The PDK used here is ASAP7 with modified .lib files: the timing, capacitance and power values were changed, while the .lef, .gds and wire RC files are unchanged. All results below are for the modified .lib, and differ from what the original PDK gives.

### src/rtl/spi_ram_arbiter_pkg.sv
// Shared definitions for the two-port SPI RAM arbiter: FSM encoding, port
// indices and the default read-abort pattern.
package spi_ram_arb_defs;

    typedef enum logic [1:0] {
        IDLE  = 2'd0,
        ISSUE = 2'd1,
        WAIT  = 2'd2
    } state_t;

    localparam logic PORT_CPU = 1'b0;
    localparam logic PORT_AUX = 1'b1;

    localparam logic [31:0] ABORT_DATA_DEFAULT = 32'hDEADBEEF;

endpackage

### src/rtl/spi_ram_arbiter_if.sv
// FemtoRV-style memory port: one-cycle rd/wr strobes with rbusy/wbusy
// back-pressure. The bus master drives the strobes, the arbiter answers.
interface spi_ram_arbiter_if #(
    parameter int ADDR_W = 20,
    parameter int DATA_W = 32
);
    logic [ADDR_W-1:0] addr;
    logic [DATA_W-1:0] wdata;
    logic              rd;
    logic              wr;
    logic              rbusy;
    logic              wbusy;
    logic [DATA_W-1:0] rdata;

    modport master (output addr, wdata, rd, wr, input rbusy, wbusy, rdata);
    modport slave  (input addr, wdata, rd, wr, output rbusy, wbusy, rdata);
endinterface

### src/rtl/spi_ram_arb_port.sv
// Per-port request capture: pending flags, latched address/write data and
// the read-data holding register.
module spi_ram_arb_port #(
    parameter int ADDR_W = 20,
    parameter int DATA_W = 32
) (
    input  logic               clk,
    input  logic               resetn,
    spi_ram_arbiter_if.slave   bus,
    input  logic               clear,
    input  logic               load_rdata,
    input  logic [DATA_W-1:0]  rdata_in,
    output logic               pending_rd,
    output logic               pending_wr,
    output logic [ADDR_W-1:0]  addr_q,
    output logic [DATA_W-1:0]  wdata_q
);

    logic              rd_after_clear;
    logic              wr_after_clear;
    logic              accept;
    logic [DATA_W-1:0] rdata_q;

    // Capture is judged against the flags as they will be after this edge's
    // completion, so a strobe coinciding with the clear is not lost.
    assign rd_after_clear = pending_rd & ~clear;
    assign wr_after_clear = pending_wr & ~clear;
    assign accept         = ~rd_after_clear & ~wr_after_clear & (bus.rd | bus.wr);

    always_ff @(posedge clk or negedge resetn) begin
        if (!resetn) begin
            pending_rd <= 1'b0;
            pending_wr <= 1'b0;
            rdata_q    <= '0;
        end else begin
            pending_rd <= accept ? ~bus.wr : rd_after_clear;
            pending_wr <= accept ?  bus.wr : wr_after_clear;
            if (load_rdata) begin
                rdata_q <= rdata_in;
            end
        end
    end

    always_ff @(posedge clk) begin
        if (accept) begin
            addr_q  <= bus.addr;
            wdata_q <= bus.wdata;
        end
    end

    assign bus.rbusy = pending_rd;
    assign bus.wbusy = pending_wr;
    assign bus.rdata = rdata_q;

endmodule

### src/rtl/spi_ram_arbiter.sv
// Round-robin arbiter and sequencer sharing one MappedSPIRAM between two
// bus masters, with a watchdog that aborts transfers that never complete.
module spi_ram_arbiter
    import spi_ram_arb_defs::*;
#(
    parameter int              ADDR_W     = 20,
    parameter int              DATA_W     = 32,
    parameter int              TIMEOUT    = 4095,
    parameter logic [DATA_W-1:0] ABORT_DATA = DATA_W'(ABORT_DATA_DEFAULT)
) (
    input  logic               clk,
    input  logic               resetn,
    spi_ram_arbiter_if.slave   p0,
    spi_ram_arbiter_if.slave   p1,
    output logic [ADDR_W-1:0]  ram_word_address,
    output logic [DATA_W-1:0]  ram_wdata,
    output logic               ram_rd,
    output logic               ram_wr,
    input  logic               ram_rbusy,
    input  logic               ram_wbusy,
    input  logic [DATA_W-1:0]  ram_rdata,
    output logic               grant,
    output logic               timeout_err
);

    localparam int WD_W = $clog2(TIMEOUT + 1);
    localparam logic [WD_W-1:0] TIMEOUT_CNT = WD_W'(TIMEOUT);

    state_t            state_q, state_d;
    logic              grant_d;
    logic              last_grant_q, last_grant_d;
    logic              cur_wr_q, cur_wr_d;
    logic [ADDR_W-1:0] addr_d;
    logic [DATA_W-1:0] wdata_d;
    logic              ram_rd_d, ram_wr_d;
    logic [WD_W-1:0]   wd_q, wd_d;
    logic              timeout_err_d;

    logic [1:0]        clear;
    logic [1:0]        load_rdata;
    logic [DATA_W-1:0] rdata_next;

    logic              p0_pend_rd, p0_pend_wr, p1_pend_rd, p1_pend_wr;
    logic [ADDR_W-1:0] p0_addr_q, p1_addr_q;
    logic [DATA_W-1:0] p0_wdata_q, p1_wdata_q;
    logic [1:0]        req;
    logic              pick;
    logic              pick_wr;
    logic              ram_busy;

    spi_ram_arb_port #(.ADDR_W(ADDR_W), .DATA_W(DATA_W)) u_port0 (
        .clk        (clk),
        .resetn     (resetn),
        .bus        (p0),
        .clear      (clear[PORT_CPU]),
        .load_rdata (load_rdata[PORT_CPU]),
        .rdata_in   (rdata_next),
        .pending_rd (p0_pend_rd),
        .pending_wr (p0_pend_wr),
        .addr_q     (p0_addr_q),
        .wdata_q    (p0_wdata_q)
    );

    spi_ram_arb_port #(.ADDR_W(ADDR_W), .DATA_W(DATA_W)) u_port1 (
        .clk        (clk),
        .resetn     (resetn),
        .bus        (p1),
        .clear      (clear[PORT_AUX]),
        .load_rdata (load_rdata[PORT_AUX]),
        .rdata_in   (rdata_next),
        .pending_rd (p1_pend_rd),
        .pending_wr (p1_pend_wr),
        .addr_q     (p1_addr_q),
        .wdata_q    (p1_wdata_q)
    );

    assign req      = {p1_pend_rd | p1_pend_wr, p0_pend_rd | p0_pend_wr};
    // On a tie the port that was not served last wins.
    assign pick     = (req == 2'b11) ? ~last_grant_q : req[PORT_AUX];
    assign pick_wr  = pick ? p1_pend_wr : p0_pend_wr;
    assign ram_busy = cur_wr_q ? ram_wbusy : ram_rbusy;

    always_ff @(posedge clk or negedge resetn) begin
        if (!resetn) begin
            state_q          <= IDLE;
            grant            <= PORT_CPU;
            last_grant_q     <= PORT_AUX;
            cur_wr_q         <= 1'b0;
            ram_word_address <= '0;
            ram_wdata        <= '0;
            ram_rd           <= 1'b0;
            ram_wr           <= 1'b0;
            wd_q             <= '0;
            timeout_err      <= 1'b0;
        end else begin
            state_q          <= state_d;
            grant            <= grant_d;
            last_grant_q     <= last_grant_d;
            cur_wr_q         <= cur_wr_d;
            ram_word_address <= addr_d;
            ram_wdata        <= wdata_d;
            ram_rd           <= ram_rd_d;
            ram_wr           <= ram_wr_d;
            wd_q             <= wd_d;
            timeout_err      <= timeout_err_d;
        end
    end

    always_comb begin
        state_d       = state_q;
        grant_d       = grant;
        last_grant_d  = last_grant_q;
        cur_wr_d      = cur_wr_q;
        addr_d        = ram_word_address;
        wdata_d       = ram_wdata;
        ram_rd_d      = 1'b0;
        ram_wr_d      = 1'b0;
        wd_d          = wd_q;
        timeout_err_d = timeout_err;
        clear         = 2'b00;
        load_rdata    = 2'b00;
        rdata_next    = ram_rdata;

        case (state_q)
            IDLE: begin
                if (|req) begin
                    grant_d  = pick;
                    addr_d   = pick ? p1_addr_q  : p0_addr_q;
                    wdata_d  = pick ? p1_wdata_q : p0_wdata_q;
                    cur_wr_d = pick_wr;
                    ram_rd_d = ~pick_wr;
                    ram_wr_d = pick_wr;
                    state_d  = ISSUE;
                end
            end
            ISSUE: begin
                wd_d    = '0;
                state_d = WAIT;
            end
            WAIT: begin
                // wd_q == 0 marks the first WAIT cycle, when downstream busy
                // may not have risen yet.
                if ((wd_q != '0) && !ram_busy) begin
                    clear[grant]      = 1'b1;
                    load_rdata[grant] = ~cur_wr_q;
                    last_grant_d      = grant;
                    state_d           = IDLE;
                end else if (wd_q == TIMEOUT_CNT) begin
                    clear[grant]      = 1'b1;
                    load_rdata[grant] = ~cur_wr_q;
                    rdata_next        = ABORT_DATA;
                    timeout_err_d     = 1'b1;
                    state_d           = IDLE;
                end else begin
                    wd_d = wd_q + 1'b1;
                end
            end
            default: begin
                state_d = IDLE;
            end
        endcase
    end

endmodule

### src/flat_wrapper.sv
// flat-port wrapper written by rule: the top's interface ports become plain ports
module spi_ram_arbiter_flat import spi_ram_arb_defs::*;
#(
    parameter int              ADDR_W     = 20,
    parameter int              DATA_W     = 32,
    parameter int              TIMEOUT    = 4095,
    parameter logic [DATA_W-1:0] ABORT_DATA = DATA_W'(ABORT_DATA_DEFAULT)
)
  (clk, resetn, ram_word_address, ram_wdata, ram_rd, ram_wr, ram_rbusy, ram_wbusy, ram_rdata, grant, timeout_err, p0_addr, p0_wdata, p0_rd, p0_wr, p0_rbusy, p0_wbusy, p0_rdata, p1_addr, p1_wdata, p1_rd, p1_wr, p1_rbusy, p1_wbusy, p1_rdata);
  spi_ram_arbiter_if #(.ADDR_W(ADDR_W), .DATA_W(DATA_W)) p0_i ();
  spi_ram_arbiter_if #(.ADDR_W(ADDR_W), .DATA_W(DATA_W)) p1_i ();
  input  logic clk;
  input  logic resetn;
  output logic [ADDR_W-1:0] ram_word_address;
  output logic [DATA_W-1:0] ram_wdata;
  output logic ram_rd;
  output logic ram_wr;
  input  logic ram_rbusy;
  input  logic ram_wbusy;
  input  logic [DATA_W-1:0] ram_rdata;
  output logic grant;
  output logic timeout_err;
  input wire logic [$bits(p0_i.addr)-1:0] p0_addr;
  input wire logic [$bits(p0_i.wdata)-1:0] p0_wdata;
  input wire logic [$bits(p0_i.rd)-1:0] p0_rd;
  input wire logic [$bits(p0_i.wr)-1:0] p0_wr;
  output wire logic [$bits(p0_i.rbusy)-1:0] p0_rbusy;
  output wire logic [$bits(p0_i.wbusy)-1:0] p0_wbusy;
  output wire logic [$bits(p0_i.rdata)-1:0] p0_rdata;
  input wire logic [$bits(p1_i.addr)-1:0] p1_addr;
  input wire logic [$bits(p1_i.wdata)-1:0] p1_wdata;
  input wire logic [$bits(p1_i.rd)-1:0] p1_rd;
  input wire logic [$bits(p1_i.wr)-1:0] p1_wr;
  output wire logic [$bits(p1_i.rbusy)-1:0] p1_rbusy;
  output wire logic [$bits(p1_i.wbusy)-1:0] p1_wbusy;
  output wire logic [$bits(p1_i.rdata)-1:0] p1_rdata;
  assign p0_i.addr = p0_addr;
  assign p0_i.wdata = p0_wdata;
  assign p0_i.rd = p0_rd;
  assign p0_i.wr = p0_wr;
  assign p0_rbusy = p0_i.rbusy;
  assign p0_wbusy = p0_i.wbusy;
  assign p0_rdata = p0_i.rdata;
  assign p1_i.addr = p1_addr;
  assign p1_i.wdata = p1_wdata;
  assign p1_i.rd = p1_rd;
  assign p1_i.wr = p1_wr;
  assign p1_rbusy = p1_i.rbusy;
  assign p1_wbusy = p1_i.wbusy;
  assign p1_rdata = p1_i.rdata;
  spi_ram_arbiter #(.ADDR_W(ADDR_W), .DATA_W(DATA_W), .TIMEOUT(TIMEOUT), .ABORT_DATA(ABORT_DATA)) u_core (.clk(clk), .resetn(resetn), .p0(p0_i), .p1(p1_i), .ram_word_address(ram_word_address), .ram_wdata(ram_wdata), .ram_rd(ram_rd), .ram_wr(ram_wr), .ram_rbusy(ram_rbusy), .ram_wbusy(ram_wbusy), .ram_rdata(ram_rdata), .grant(grant), .timeout_err(timeout_err));
endmodule
### config.mk
export PLATFORM = asap7
export DESIGN_NAME = spi_ram_arbiter_flat
export DESIGN_NICKNAME = d
export VERILOG_FILES = /design/src/rtl/spi_ram_arbiter_pkg.sv /design/src/rtl/spi_ram_arbiter_if.sv /design/src/rtl/spi_ram_arb_port.sv /design/src/rtl/spi_ram_arbiter.sv /design/src/flat_wrapper.sv
export SDC_FILE = /design/constraint.sdc
export NUM_CORES = 1
export LEC_CHECK = 0
export ABC_AREA = 1
export BUFFER_PORTS_ARGS = -buffer_cell BUFx2_ASAP7_75t_R
export CAP_MARGIN = 20
export CORE_ASPECT_RATIO = 0.75
export CORE_MARGIN = 2
export CORE_UTILIZATION = 50
export CORNER = TC
export DETAILED_ROUTE_END_ITERATION = 8
export MAX_ROUTING_LAYER = M5
export PLACE_DENSITY = 0.85
export SETUP_SLACK_MARGIN = 2.0
export SLEW_MARGIN = 20
export SYNTH_ARGS = -nofsm -noshare
export SYNTH_HDL_FRONTEND = slang
export SYNTH_SLANG_ARGS = --single-unit
export TC_NLDM_LIB_FILES = /design/modified/asap7sc7p5t_AO_RVT_TT_nldm_211120.lib /design/modified/asap7sc7p5t_INVBUF_RVT_TT_nldm_220122.lib /design/modified/asap7sc7p5t_OA_RVT_TT_nldm_211120.lib /design/modified/asap7sc7p5t_SIMPLE_RVT_TT_nldm_211120.lib /design/modified/asap7sc7p5t_SEQ_RVT_TT_nldm_220123.lib
### constraint.sdc
# times in ps, capacitances in fF
create_clock -name clk -period 820 [get_ports clk]
set_clock_uncertainty 5 [all_clocks]
set_input_delay 41 -clock clk [delete_from_list [all_inputs] [get_ports clk]]
set_output_delay 41 -clock clk [all_outputs]
set_load 0.5 [all_outputs]
### asap7_excerpts/config.mk
# From asap7/config.mk (excerpt)
# The design's config.mk overrides what is set with ?=.
export DONT_USE_CELLS          = *x1p*_ASAP7* *xp*_ASAP7*
export DONT_USE_CELLS          += SDF* ICG*
export IO_PLACER_H             ?= M4
export IO_PLACER_V             ?= M5
export MIN_ROUTING_LAYER       ?= M2
export MIN_CLK_ROUTING_LAYER   ?= M4
export MAX_ROUTING_LAYER       ?= M7
### asap7_excerpts/tech.lef
# From asap7/lef/asap7_tech_1x_201209.lef (excerpt)
LAYER M1
  TYPE ROUTING ;
  DIRECTION VERTICAL ;
  PITCH 0.036 ;
  WIDTH 0.018 ;
END M1
LAYER M2
  TYPE ROUTING ;
  DIRECTION HORIZONTAL ;
  WIDTH 0.018 ;
  PITCH 0.045 0.036 ;
END M2
LAYER M3
  TYPE ROUTING ;
  DIRECTION VERTICAL ;
  PITCH 0.036 ;
  WIDTH 0.018 ;
END M3
LAYER M4
  TYPE ROUTING ;
  DIRECTION HORIZONTAL ;
  PITCH 0.048 ;
  WIDTH 0.024 ;
END M4
LAYER M5
  TYPE ROUTING ;
  DIRECTION VERTICAL ;
  PITCH 0.048 ;
  WIDTH 0.024 ;
END M5
LAYER M6
  TYPE ROUTING ;
  DIRECTION HORIZONTAL ;
  PITCH 0.064 ;
  WIDTH 0.032 ;
END M6
LAYER M7
  TYPE ROUTING ;
  DIRECTION VERTICAL ;
  PITCH 0.064 ;
  WIDTH 0.032 ;
  TYPE ROUTING ;
  DIRECTION VERTICAL ;
END M7
# From asap7/lef/asap7sc7p5t_28_R_1x_220121a.lef (excerpt)
SITE asap7sc7p5t
  CLASS CORE ;
  SIZE 0.054 BY 0.270 ;
END asap7sc7p5t
### asap7_excerpts/setRC.tcl
# From asap7/setRC.tcl (excerpt)
# Resistance in kohm and capacitance in fF, per um of wire. Final timing uses extracted values instead.
set_layer_rc -layer M2 -resistance 4.62311E-02 -capacitance 1.84542E-01
set_layer_rc -layer M3 -resistance 3.63251E-02 -capacitance 1.53955E-01
set_layer_rc -layer M4 -resistance 2.03083E-02 -capacitance 1.89434E-01
set_layer_rc -layer M5 -resistance 1.93005E-02 -capacitance 1.71593E-01
set_layer_rc -layer M6 -resistance 1.18619E-02 -capacitance 1.76146E-01
set_layer_rc -layer M7 -resistance 1.25311E-02 -capacitance 1.47030E-01
set_wire_rc -signal -resistance 3.23151E-02 -capacitance 1.73323E-01
set_wire_rc -clock -resistance 5.13971E-02 -capacitance 1.44549E-01
### asap7_excerpts/modified/cells.lib
/* modified .lib (not the original values) */
/* Excerpt of the modified library that the flow read. Cells: for some kinds of gate, the type with
   the most instances after synthesis. It also covers part of the worst setup path after layout.
   Delay tables are given for some arcs of that path, cut to the rows and columns near its slews and
   loads. Of an arc's conditions, only those that set its delay on the path are kept. The other
   tables are samples, cut to their first index points. All files have the units and conditions of
   the first. Other cells, attributes and tables are omitted. */
/* /design/modified/asap7sc7p5t_AO_RVT_TT_nldm_211120.lib (modified) */
library (asap7sc7p5t_AO_RVT_TT_nldm_211120) {
  delay_model : table_lookup;
  capacitive_load_unit (1,ff);
  leakage_power_unit : "1pW";
  time_unit : "1ps";
  voltage_unit : "1V";
  nom_voltage : 0.7;
  lu_table_template (delay_template_7x7_x1) {
    variable_1 : input_net_transition;
    variable_2 : total_output_net_capacitance;
  }
  cell (AOI22x1_ASAP7_75t_R) {
    area : 0.1458;
    leakage_power () {
      value : 153.418;
    }
    pin (Y) {
      direction : output;
      function : "(!A1 * !B1) + (!A1 * !B2) + (!A2 * !B1) + (!A2 * !B2)";
      timing () {
        related_pin : "A1";
        timing_sense : negative_unate;
        timing_type : combinational;
        cell_rise (delay_template_7x7_x1) {
          index_1 ("5, 10, 20");
          index_2 ("0.72, 1.44, 2.88");
          values ( \
            "22.7517, 28.2573, 39.0929", \
            "25.7222, 31.0938, 41.9585", \
            "32.0261, 37.436, 48.3633" \
          );
        }
      }
    }
    pin (A1) {
      direction : input;
      capacitance : 1.16766;
    }
    pin (A2) {
      direction : input;
      capacitance : 1.31396;
    }
    pin (B1) {
      direction : input;
      capacitance : 1.06543;
    }
    pin (B2) {
      direction : input;
      capacitance : 1.22227;
    }
  }
}
/* /design/modified/asap7sc7p5t_INVBUF_RVT_TT_nldm_220122.lib (modified) */
library (asap7sc7p5t_INVBUF_RVT_TT_nldm_211120) {
  lu_table_template (delay_template_7x7_x1) {
    variable_1 : input_net_transition;
    variable_2 : total_output_net_capacitance;
  }
  power_lut_template (power_template_7x7_x1) {
    variable_1 : input_transition_time;
    variable_2 : total_output_net_capacitance;
  }
  cell (BUFx3_ASAP7_75t_R) {
    area : 0.08748;
    leakage_power () {
      value : 200.543;
    }
    pin (Y) {
      direction : output;
      function : "A";
    }
    pin (A) {
      direction : input;
      capacitance : 0.786987;
    }
  }
  cell (BUFx6f_ASAP7_75t_R) {
    area : 0.1458;
    pin (Y) {
      direction : output;
      function : "A";
      timing () {
        related_pin : "A";
        timing_sense : positive_unate;
        timing_type : combinational;
        cell_rise (delay_template_7x7_x1) {
          index_1 ("160, 320");
          index_2 ("23.04, 46.08, 92.16");
          values ( \
            "112.922, 144.111, 206.464", \
            "138.177, 169.196, 231.284" \
          );
        }
      }
    }
    pin (A) {
      direction : input;
      capacitance : 1.50359;
    }
  }
  cell (INVx1_ASAP7_75t_R) {
    area : 0.04374;
    leakage_power () {
      value : 60.879;
    }
    pin (Y) {
      direction : output;
      function : "!A";
      internal_power () {
        related_pin : "A";
        rise_power (power_template_7x7_x1) {
          index_1 ("5, 10, 20");
          index_2 ("0.72, 1.44");
          values ( \
            "0.115497, 0.118519", \
            "0.110425, 0.113276", \
            "0.108647, 0.110449" \
          );
        }
      }
    }
    pin (A) {
      direction : input;
      capacitance : 0.787309;
    }
  }
  cell (INVx4_ASAP7_75t_R) {
    area : 0.08748;
    pin (Y) {
      direction : output;
      function : "!A";
      timing () {
        related_pin : "A";
        timing_sense : negative_unate;
        timing_type : combinational;
        cell_fall (delay_template_7x7_x1) {
          index_1 ("80, 160");
          index_2 ("2.88, 5.76");
          values ( \
            "25.6009, 35.7216", \
            "33.0474, 46.8982" \
          );
        }
      }
    }
    pin (A) {
      direction : input;
      capacitance : 2.96729;
    }
  }
}
/* /design/modified/asap7sc7p5t_OA_RVT_TT_nldm_211120.lib (modified) */
library (asap7sc7p5t_OA_RVT_TT_nldm_211120) {
  lu_table_template (delay_template_7x7_x1) {
    variable_1 : input_net_transition;
    variable_2 : total_output_net_capacitance;
  }
  power_lut_template (power_template_7x7_x1) {
    variable_1 : input_transition_time;
    variable_2 : total_output_net_capacitance;
  }
  cell (OA31x2_ASAP7_75t_R) {
    area : 0.2187;
    pin (Y) {
      direction : output;
      function : "(A1 * B1) + (A2 * B1) + (A3 * B1)";
      timing () {
        related_pin : "B1";
        timing_sense : positive_unate;
        timing_type : combinational;
        when : "(A1 * !A2 * !A3)";
        cell_fall (delay_template_7x7_x1) {
          index_1 ("10, 20");
          index_2 ("5.76, 11.52, 23.04");
          values ( \
            "41.4269, 52.8747, 73.6067", \
            "45.4672, 56.923, 77.6709" \
          );
        }
      }
    }
    pin (A1) {
      direction : input;
      capacitance : 1.05811;
    }
    pin (A2) {
      direction : input;
      capacitance : 1.06358;
    }
    pin (A3) {
      direction : input;
      capacitance : 1.27637;
    }
    pin (B1) {
      direction : input;
      capacitance : 0.60216;
    }
  }
  cell (OAI21x1_ASAP7_75t_R) {
    area : 0.11664;
    leakage_power () {
      value : 155.494;
    }
    pin (Y) {
      direction : output;
      function : "(!A1 * !A2) + (!B)";
      internal_power () {
        related_pin : "B";
        when : "(!A1 * A2)";
        rise_power (power_template_7x7_x1) {
          index_1 ("5, 10, 20");
          index_2 ("0.72, 1.44, 2.88");
          values ( \
            "0.244812, 0.247441, 0.251666", \
            "0.237681, 0.242443, 0.244174", \
            "0.234582, 0.235974, 0.241464" \
          );
        }
      }
    }
    pin (A1) {
      direction : input;
      capacitance : 1.33488;
    }
    pin (A2) {
      direction : input;
      capacitance : 1.143;
    }
    pin (B) {
      direction : input;
      capacitance : 1.50083;
    }
  }
}
/* /design/modified/asap7sc7p5t_SIMPLE_RVT_TT_nldm_211120.lib (modified) */
library (asap7sc7p5t_SIMPLE_RVT_TT_nldm_211120) {
  lu_table_template (delay_template_7x7_x1) {
    variable_1 : input_net_transition;
    variable_2 : total_output_net_capacitance;
  }
  cell (AND2x2_ASAP7_75t_R) {
    area : 0.08748;
    leakage_power () {
      value : 176.747;
    }
    pin (Y) {
      direction : output;
      function : "(A * B)";
      timing () {
        related_pin : "A";
        timing_sense : positive_unate;
        timing_type : combinational;
        cell_rise (delay_template_7x7_x1) {
          index_1 ("5, 10, 20");
          index_2 ("1.44, 2.88");
          values ( \
            "33.5529, 39.7401", \
            "35.6444, 41.8129", \
            "39.6306, 45.7885" \
          );
        }
      }
    }
    pin (A) {
      direction : input;
      capacitance : 0.555825;
    }
    pin (B) {
      direction : input;
      capacitance : 0.60527;
    }
  }
  cell (NAND2x1_ASAP7_75t_R) {
    area : 0.08748;
    leakage_power () {
      value : 67.5143;
    }
    pin (Y) {
      direction : output;
      function : "(!A) + (!B)";
      timing () {
        related_pin : "A";
        timing_sense : negative_unate;
        timing_type : combinational;
        cell_rise (delay_template_7x7_x1) {
          index_1 ("5, 10, 20");
          index_2 ("0.72, 1.44, 2.88");
          values ( \
            "17.226, 22.1466, 31.7438", \
            "20.0735, 25.1556, 34.7209", \
            "26.1462, 31.1325, 40.8162" \
          );
        }
      }
    }
    pin (A) {
      direction : input;
      capacitance : 1.0892;
    }
    pin (B) {
      direction : input;
      capacitance : 1.08936;
    }
  }
  cell (NOR2x1_ASAP7_75t_R) {
    area : 0.08748;
    leakage_power () {
      value : 54.1614;
    }
    pin (Y) {
      direction : output;
      function : "(!A * !B)";
    }
    pin (A) {
      direction : input;
      capacitance : 0.981333;
    }
    pin (B) {
      direction : input;
      capacitance : 0.996836;
    }
  }
  cell (NOR2x2_ASAP7_75t_R) {
    area : 0.1458;
    pin (Y) {
      direction : output;
      function : "(!A * !B)";
      timing () {
        related_pin : "B";
        timing_sense : negative_unate;
        timing_type : combinational;
        cell_rise (delay_template_7x7_x1) {
          index_1 ("20, 40");
          index_2 ("23.04, 46.08");
          values ( \
            "75.0958, 135.661", \
            "83.9439, 144.796" \
          );
        }
      }
    }
    pin (A) {
      direction : input;
      capacitance : 1.89217;
    }
    pin (B) {
      direction : input;
      capacitance : 2.00981;
    }
  }
  cell (OR3x1_ASAP7_75t_R) {
    area : 0.08748;
    leakage_power () {
      value : 106.689;
    }
    pin (Y) {
      direction : output;
      function : "(A) + (B) + (C)";
      timing () {
        related_pin : "A";
        timing_sense : positive_unate;
        timing_type : combinational;
        cell_rise (delay_template_7x7_x1) {
          index_1 ("5, 10, 20");
          index_2 ("0.72, 1.44");
          values ( \
            "13.9699, 17.1832", \
            "15.7294, 18.9366", \
            "18.7482, 21.9632" \
          );
        }
      }
    }
    pin (A) {
      direction : input;
      capacitance : 0.63883;
    }
    pin (B) {
      direction : input;
      capacitance : 0.597307;
    }
    pin (C) {
      direction : input;
      capacitance : 0.597616;
    }
  }
  cell (TIEHIx1_ASAP7_75t_R) {
    area : 0.04374;
    leakage_power () {
      value : 0.692698;
    }
    pin (H) {
      direction : output;
      function : "1";
    }
  }
}
/* /design/modified/asap7sc7p5t_SEQ_RVT_TT_nldm_220123.lib (modified) */
library (asap7sc7p5t_SEQ_RVT_TT_nldm_220123) {
  lu_table_template (delay_template_7x7) {
    variable_1 : input_net_transition;
    variable_2 : total_output_net_capacitance;
  }
  power_lut_template (passive_power_template_7x1) {
    variable_1 : input_transition_time;
  }
  cell (DFFASRHQNx1_ASAP7_75t_R) {
    area : 0.37908;
    leakage_power () {
      value : 161.591;
    }
    pin (QN) {
      direction : output;
      function : "IQN";
      timing () {
        related_pin : "CLK";
        timing_sense : non_unate;
        timing_type : rising_edge;
        cell_rise (delay_template_7x7) {
          index_1 ("20, 40, 80, 160");
          index_2 ("5.76, 11.52");
          values ( \
            "100.194, 129.11", \
            "106.832, 135.719", \
            "116.236, 145.144", \
            "129.013, 157.863" \
          );
        }
      }
    }
    pin (CLK) {
      direction : input;
      capacitance : 0.532334;
      internal_power () {
        when : "(!D * !RESETN * !SETN * !QN)";
        rise_power (passive_power_template_7x1) {
          index_1 ("5, 10");
          values ( \
            "0.234972, 0.232415" \
          );
        }
      }
    }
    pin (D) {
      direction : input;
      capacitance : 0.645931;
    }
    pin (RESETN) {
      direction : input;
      capacitance : 0.850758;
    }
    pin (SETN) {
      direction : input;
      capacitance : 1.24137;
    }
    ff (IQN,IQNN) {
      clear : "!SETN";
      clocked_on : "CLK";
      next_state : "!D";
      preset : "!RESETN";
    }
  }
}
(results with the modified .lib)
== Word level (Yosys, flattened, before mapping) ==
Cells that the tools add are included.

* Output and inout bits: 124
* Logic and storage cells: 99
* Input bits: 144
* Flip-flop bits (word level): 244

* Bitwise gates (word level): 25
* Add/subtract/negate cells: 1
* Magnitude comparators: 2
* Muxes and demuxes: 31
* Reduce and logical (&&, ||, !) cells: 12
* Eq/ne operators: 8

{| class="wikitable"
|+ Operators by type and width
! cell !! number
|-
| $mux W32 || 4
|-
| $mux W12 || 2
|-
| $pmux W12 S2 || 1
|-
| $mux W20 || 1
|-
| $mux W2 || 9
|-
| $add A12 B1 Y12 const B || 1
|-
| $eq A12 B12 Y1 const B || 1
|-
| $mux W1 || 12
|-
| $not A1 Y1 || 12
|-
| $reduce_bool A12 Y1 || 1
|-
| $and A1 B1 Y1 || 8
|-
| $pmux W2 S3 || 1
|-
| $reduce_and A2 Y1 || 3
|-
| $reduce_and A3 Y1 || 2
|-
| $eq A2 B2 Y1 const B || 2
|-
| $ne A2 B2 Y1 const B || 2
|-
| $or A1 B1 Y1 || 4
|-
| $ne A3 B1 Y1 const B || 1
|-
| $and A2 B2 Y2 || 1
|-
| $eq A2 B1 Y1 const B || 1
|-
| $logic_and A1 B1 Y1 || 2
|-
| $logic_not A2 Y1 || 1
|-
| $lt A1 B2 Y1 const B || 1
|-
| $ne A2 B1 Y1 const B || 1
|-
| 5 further kinds || 5
|}

== Depth between registers and ports, before layout ==
* Depth after elaboration: 13
* Depth in mapped cells: 9
* Mapped depth without buffers: 8

== By module ==
A second synthesis with hierarchy kept.

* Cell total of the unflattened synthesis: 1344
* Area total of the unflattened synthesis: 179.159 um^2

{| class="wikitable"
|+ Modules (own cells, without submodules)
! module !! area an instance (um^2) !! seq. area each (um^2) !! cells each !! instances
|-
| spi_ram_arb_port || 55.871 || 28.052 || 427 || 2
|-
| spi_ram_arbiter || 67.418 || 27.294 || 490 || 1
|}

== Worst setup path after synthesis ==
Ideal clock, no wire load.

* Path kind: reg-to-reg
* Start point: register u_core.cur_wr_q
* End point: register u_core.wd_q[2]
* Required time: 790.0 ps
* Setup slack: 323.6 ps
* Library setup time: 25.0 ps
* Cell stages (with the launch flop): 9
* Arrival time: 466.3 ps
* Path buffers: 1
* Clock period less this slack: 496.4 ps
* Cell sequence: DFFASRHQNx1 -> INVx1 -> NOR2x1 -> NOR2x1 -> OA31x2 -> NOR2x1 -> NOR2x1 -> BUFx2 -> OA21x2

* Longest elaborated chain between the ends: 5

{| class="wikitable"
|+ RTL lines
! item !! line !! text
|-
| from (decl) || spi_ram_arbiter.sv:32 || <nowiki>logic cur_wr_q, cur_wr_d;</nowiki>
|-
| from (signal assigned) || spi_ram_arbiter.sv:99 || <nowiki>cur_wr_q <= cur_wr_d;</nowiki>
|-
| $mux W1 || spi_ram_arbiter.sv:81 || <nowiki>assign ram_busy = cur_wr_q ? ram_wbusy : ram_rbusy;</nowiki>
|-
| $logic_not A1 Y1 || spi_ram_arbiter.sv:143 || <nowiki>if ((wd_q != '0) && !ram_busy) begin</nowiki>
|-
| $logic_and A1 B1 Y1 || spi_ram_arbiter.sv:143 ||
|-
| $ne A2 B2 Y1 (no line) || - ||
|-
| $reduce_and A3 Y1 (no line) || - ||
|-
| to (signal assigned) || spi_ram_arbiter.sv:104 || <nowiki>wd_q <= wd_d;</nowiki>
|-
| to (decl) || spi_ram_arbiter.sv:36 || <nowiki>logic [WD_W-1:0] wd_q, wd_d;</nowiki>
|}

Every way passes these cells.
A chain may end at the register's enable or synchronous reset.

== Final worst setup path ==
* Start point: register u_core.cur_wr_q
* End point: register u_core.u_port1.wdata_q[9]

* Longest elaborated chain between the ends: 10
* Elaborated cells between the ends (all ways): 12
* Those cells by class: mux: 3; bitwise: 7; reduce/logical: 2

{| class="wikitable"
|+ RTL lines
! item !! line !! text
|-
| $mux W1 (*) || spi_ram_arbiter.sv:81 ||
|-
| $logic_not A1 Y1 (*) || spi_ram_arbiter.sv:143 ||
|-
| $logic_and A1 B1 Y1 (*) || spi_ram_arbiter.sv:143 ||
|-
| $mux W2 (*) || spi_ram_arbiter.sv:143 ||
|-
| $mux W2 (*) || spi_ram_arbiter.sv:124 || <nowiki>case (state_q)</nowiki>
|-
| $not A1 Y1 (*) || spi_ram_arb_port.sv:26, spi_ram_arb_port.sv:27 ||
|-
| $and A1 B1 Y1 (on tied branches) || spi_ram_arb_port.sv:26, spi_ram_arb_port.sv:27 ||
|-
| $not A1 Y1 || spi_ram_arb_port.sv:28 || <nowiki>assign accept = ~rd_after_clear & ~wr_after_clear & (bus.rd | bus.wr);</nowiki>
|-
| $and A1 B1 Y1 (*) (2 in a row) || spi_ram_arb_port.sv:28 ||
|-
| to (signal assigned) || spi_ram_arb_port.sv:47 || <nowiki>wdata_q <= bus.wdata;</nowiki>
|-
| to (decl) || spi_ram_arb_port.sv:16 || <nowiki>output logic [DATA_W-1:0] wdata_q</nowiki>
|}

Every way passes the cells marked *; elsewhere a longest branch is shown, timed or not.

== Use of the excerpt's cells after synthesis ==
{| class="wikitable"
|+ Instances and area
! cell type !! number !! area of all instances (um^2)
|-
| OAI21x1 || 352 || 41.057
|-
| INVx1 || 338 || 14.784
|-
| DFFASRHQNx1 || 140 || 53.071
|-
| NAND2x1 || 76 || 6.648
|-
| AOI22x1 || 53 || 7.727
|-
| NOR2x1 || 45 || 3.937
|-
| BUFx3 || 31 || 2.712
|-
| BUFx6f || 15 || 2.187
|-
| OR3x1 || 10 || 0.875
|-
| AND2x2 || 8 || 0.700
|-
| NOR2x2 || 7 || 1.021
|-
| OA31x2 || 1 || 0.219
|-
| TIEHIx1 || 1 || 0.044
|-
| types not in the excerpt (14) || 224 || 41.888
|-
| all cells || 1301 || 176.870
|}

== Slew, load and delay along the final worst setup path ==
Loads are pin plus wire capacitance. Wire resistance can move a delay away from a plain table lookup.

* Path kind: reg-to-reg
* Launch clock arrival: 186.2 ps

{| class="wikitable"
|+ Arcs
! cell type !! timing arc !! edges !! wire delay to the input (ps) !! input slew (ps) !! fanout !! load (fF) !! arc delay (ps) !! arrival at the output (ps)
|-
| DFFASRHQNx1 || CLK -> QN || rise -> rise || 0.0 || 42.5 || 4 || 9.00 || 123.0 || 309.2
|-
| INVx4 || A -> Y || rise -> fall || 1.2 || 112.1 || 2 || 1.94 || 24.8 || 335.2
|-
| NOR2x1 || A -> Y || fall -> rise || 0.1 || 31.8 || 1 || 1.08 || 23.2 || 358.5
|-
| NOR2x1 || B -> Y || rise -> fall || 0.0 || 22.8 || 1 || 1.09 || 18.7 || 377.3
|-
| BUFx2 || A -> Y || fall -> fall || 0.2 || 25.3 || 1 || 0.98 || 49.6 || 427.0
|-
| OA31x2 || B1 -> Y || fall -> fall || 0.1 || 16.9 || 9 || 10.47 || 52.5 || 479.6
|-
| OA21x2 || A2 -> Y || fall -> fall || 2.1 || 50.1 || 4 || 7.63 || 52.2 || 534.0
|-
| NOR2x2 || B -> Y || fall -> rise || 0.7 || 36.1 || 21 || 29.64 || 93.4 || 628.0
|-
| BUFx6f || A -> Y || rise -> rise || 6.7 || 195.8 || 19 || 27.03 || 120.5 || 755.3
|-
| OAI21x1 || A2 -> Y || rise -> fall || 7.2 || 102.4 || 1 || 1.98 || 27.8 || 790.2
|-
| OAI21x1 || B -> Y || fall -> rise || 0.2 || 46.3 || 1 || 0.87 || 15.8 || 806.3
|-
| BUFx2 || A -> Y || rise -> rise || 0.1 || 31.9 || 1 || 0.93 || 49.0 || 855.3
|}

* Arrival time: 855.4 ps
* Required time: 976.5 ps
* Setup slack: 121.1 ps

(results with the modified .lib)
==> flow_summary.ini <==
[logic_synthesis]
synth_top_area_frac = 0.300
synth_warnings = 1
synth_compound_area_frac = 0.320
postSynthAreaPerCell_um2 = 0.136
synth_ff_type = DFFASRHQNx1
synth_top_area_cell = DFFASRHQNx1
synth_adder_area_share = 0
yosys-top-cells-area = DFFASRHQNx1 30%, OAI21x1 23%, DFFHQNx1 17%, INVx1 8.4%, AOI22x1 4.4%
yosys.cell_types.count = 27
synthCells = 1301
netlist_area_um2 = 177
synth-seq-cells = 244
synth_comb_area_leader = compound AO/OA/AOI/OAI gates
synthSimpleGateAreaFrac = 0.0822
synth-seq-area-share = 0.472
async_flop_share = 0.574
synth_commonest_cells = 352 x OAI21x1, 338 x INVx1, 140 x DFFASRHQNx1, 104 x DFFHQNx1, 76 x NAND2x1
synth_most_common_cell = OAI21x1
synth_xor_area_frac = 0

[global_route]
grt-busiest-layer = M3
grt_pass1_wl_um = 7290
grt_use_m2 = 0.217
m4_usage = 0.0205
m3_usage = 0.232
grt_start_max_net_pins = 57
grt_use_total = 0.139
overflow = 0
grt_pass1_vias = 13800

[floorplan]
die_y_um = 20.3
num_rows = 59
die_area_um2 = 522
fp.dieW_um = 25.7
ios = 268
coreArea_um2 = 345
start_util = 0.513

[critical_path]
slowest_delay_ps = 123
crit_path_cell_trace = INVx4, NOR2x1, NOR2x1, BUFx2, OA31x2, OA21x2, NOR2x2, BUFx6f, OAI21x1, OAI21x1, BUFx2
crit_type = flop to flop
cp_top_family = buffers and inverters
critPathBufInv = 4
r2r_setup_slack_ps = 121
cp_slowest_cell = DFFASRHQNx1
arrival_ps = 855
rr_startpoint = u_core.cur_wr_q
cp_data_required_time_ps = 977
end_kind = flop
timing.rr.end = u_core.u_port1.wdata_q[9]
r2r_cells = 11
critPathMaxFanout = 21
cp-start-kind = flop

[sta]
relSlewSlack = 0.170
maxSlewViolCount = 0
final_hold_viol_count = 0
fin_crit_ps = 699
max_freq_mhz = 1430
max_slew.worst_pin.slew_ps = 266
setup_slack_ps = 121
fin_setup_tns_ps = 0
rsz0062_at_grt = false
period_share = 0.852
finalSetupViolCount = 0

[finish]
fin_nets = 2342
final_cells = 2322
n_fill_cell = 1350
area_growth_pct = 39.7
drive_gt1_frac = 0.426
antenna_cells = 0

[cts]
cts_setup_buffers = 0
cts_tree = built
htreeDepth = 1
numCtsBuffers = 13
cts_root_buf = BUFx8
clock_path_buffers = 3
clock_sinks = 244
clock_latency_ps = 190
clk_pin_slew_ps = 46

[drt]
drc = 0
drt_iter0_drc = 262
dr.pass1.iters = 4
antenna_left = 0
m4_length_um = 503
drt_wl_total_um = 5030
wl_per_cell_um = 2.17
vias = 15300
vias_per_cell = 6.59
wl_m2_um = 1510
dr_wl_m3_um = 2640

[min_path]
min_path_type = input port to flop
hold_start = p0_addr[19]
min_to = u_core.u_port0.addr_q[19]
hold_depth = 6

[placed_design]
finalWeightedCongestion = 0.603
hpwl_um = 3080
place_inst = 1775
post-place-ws_ps = 209
port_buffers = 267

[status]
outcome = complete, no violations

[pwr]
vdd_ir_drop_max_mv = 3.50
p_leak_nw = 167
power.density_nw_per_um2 = 7670

[job]
cap_violations = 0
==> worst reg2reg max path, stage by stage, from the launching register on <==
cell	delay (ps)
DFFASRHQNx1	123
INVx4	26
NOR2x1	23
NOR2x1	19
BUFx2	50
OA31x2	53
OA21x2	54
NOR2x2	94
BUFx6f	127
OAI21x1	35
OAI21x1	16
BUFx2	49
==> how the worst max path moves through the flow <==
stage | start | end | slack (ps) | depth (start not counted)
5_1_grt | u_core.cur_wr_q | u_core.u_port1.wdata_q[12] | 105 | 11
3_5_place_dp | u_core.state_q[0] | u_core.u_port1.addr_q[14] | 209 | 9
3_3_place_gp | u_core.state_q[0] | u_core.u_port0.wdata_q[10] | 225 | 9
6_report | u_core.cur_wr_q | u_core.u_port1.wdata_q[9] | 121 | 11
4_1_cts | u_core.state_q[0] | u_core.u_port1.wdata_q[11] | 148 | 10
2_1_floorplan | u_core.cur_wr_q | u_core.wd_q[2] | 324 | 8
==> cells in the final DEF, fill, tap and decap left out, types with 8 or more instances in the layout <==
cell,instances
AND2x2,8
AOI22x1,53
BUFx16f,13
BUFx2,786
BUFx3,12
BUFx6f,15
DFFASRHQNx1,140
DFFHQNx1,104
INVx1,338
NAND2x1,76
NOR2x1,45
OA21x2,64
OAI21x1,352
OR2x2,9
OR3x1,10
TIEHIx1,140
==> kinds of logic (layout without fill, tap and decap cells) <==
group | after synthesis | count (layout)
buf+inv | 419 | 1183
other cells | 1 | 140
flops | 244 | 244
compound gates | 478 | 478
simple gates | 159 | 159
==> report_power, final <==
group	internal, mW	switching [mW]
logic	0.389	0.657
registers	0.517	0.0965
clock network	0.0970	0.139
total	1.00	0.893
==> metrics by stage <==
| step | utilization | power (mW) | hold WS (ps) | area [um2] |
|---|---|---|---|---|
| floorplan | - | 1.35 | 4.27 | 183 |
| detailed placement | 0.587 | 1.52 | 70.4 | 202 |
| global route | 0.716 | 1.96 | -0.0724 | 247 |
| finish | 0.716 | 1.90 | 2.99 | 247 |
| global placement | 0.585 | 1.50 | 70.1 | 202 |
| CTS | 0.678 | 1.84 | -115 | 234 |
==> state kept, by name, indices dropped and copies added (netlist names), 2 cells and up <==
signal / cells
u_core.u_port0.bus.rdata: 32
u_core.ram_wdata: 32
u_core.state_q: 2
u_core.u_port1.bus.rdata: 32
u_core.u_port1.wdata_q: 32
u_core.wd_q: 12
u_core.ram_word_address: 20
u_core.u_port1.addr_q: 20
u_core.u_port0.wdata_q: 32
u_core.u_port0.addr_q: 20
==> per-layer routing <==
| layer | vias to the layer above | part of all wire |
|---|---|---|
| M7 | - | 0 |
| M6 | 0 | 0 |
| M5 | 0 | 0.074 |
| M4 | 278 | 0.10 |
| M3 | 1164 | 0.53 |
| M2 | 8176 | 0.30 |
| M1 | 5691 | - |
==> area by class of cell <==
cell class,count,area [um2],share of cell area
sequential,244,83.4,0.337
multi-input combinational,637,71.1,0.288
timing repair buffer,820,63.0,0.255
inverter,342,15.1,0.0612
tie,140,6.12,0.0248
clock buffer,16,4.30,0.0174
tap,118,3.44,0.0139
clock inverter,5,0.642,0.00260
==> what timing repair did <==
action	4_1_cts	5_1_grt
endpoints found under the setup margin	0	0
hold buffers	361	159
hold endpoints to repair	229	88
Power figures use the tool's default switching activity.
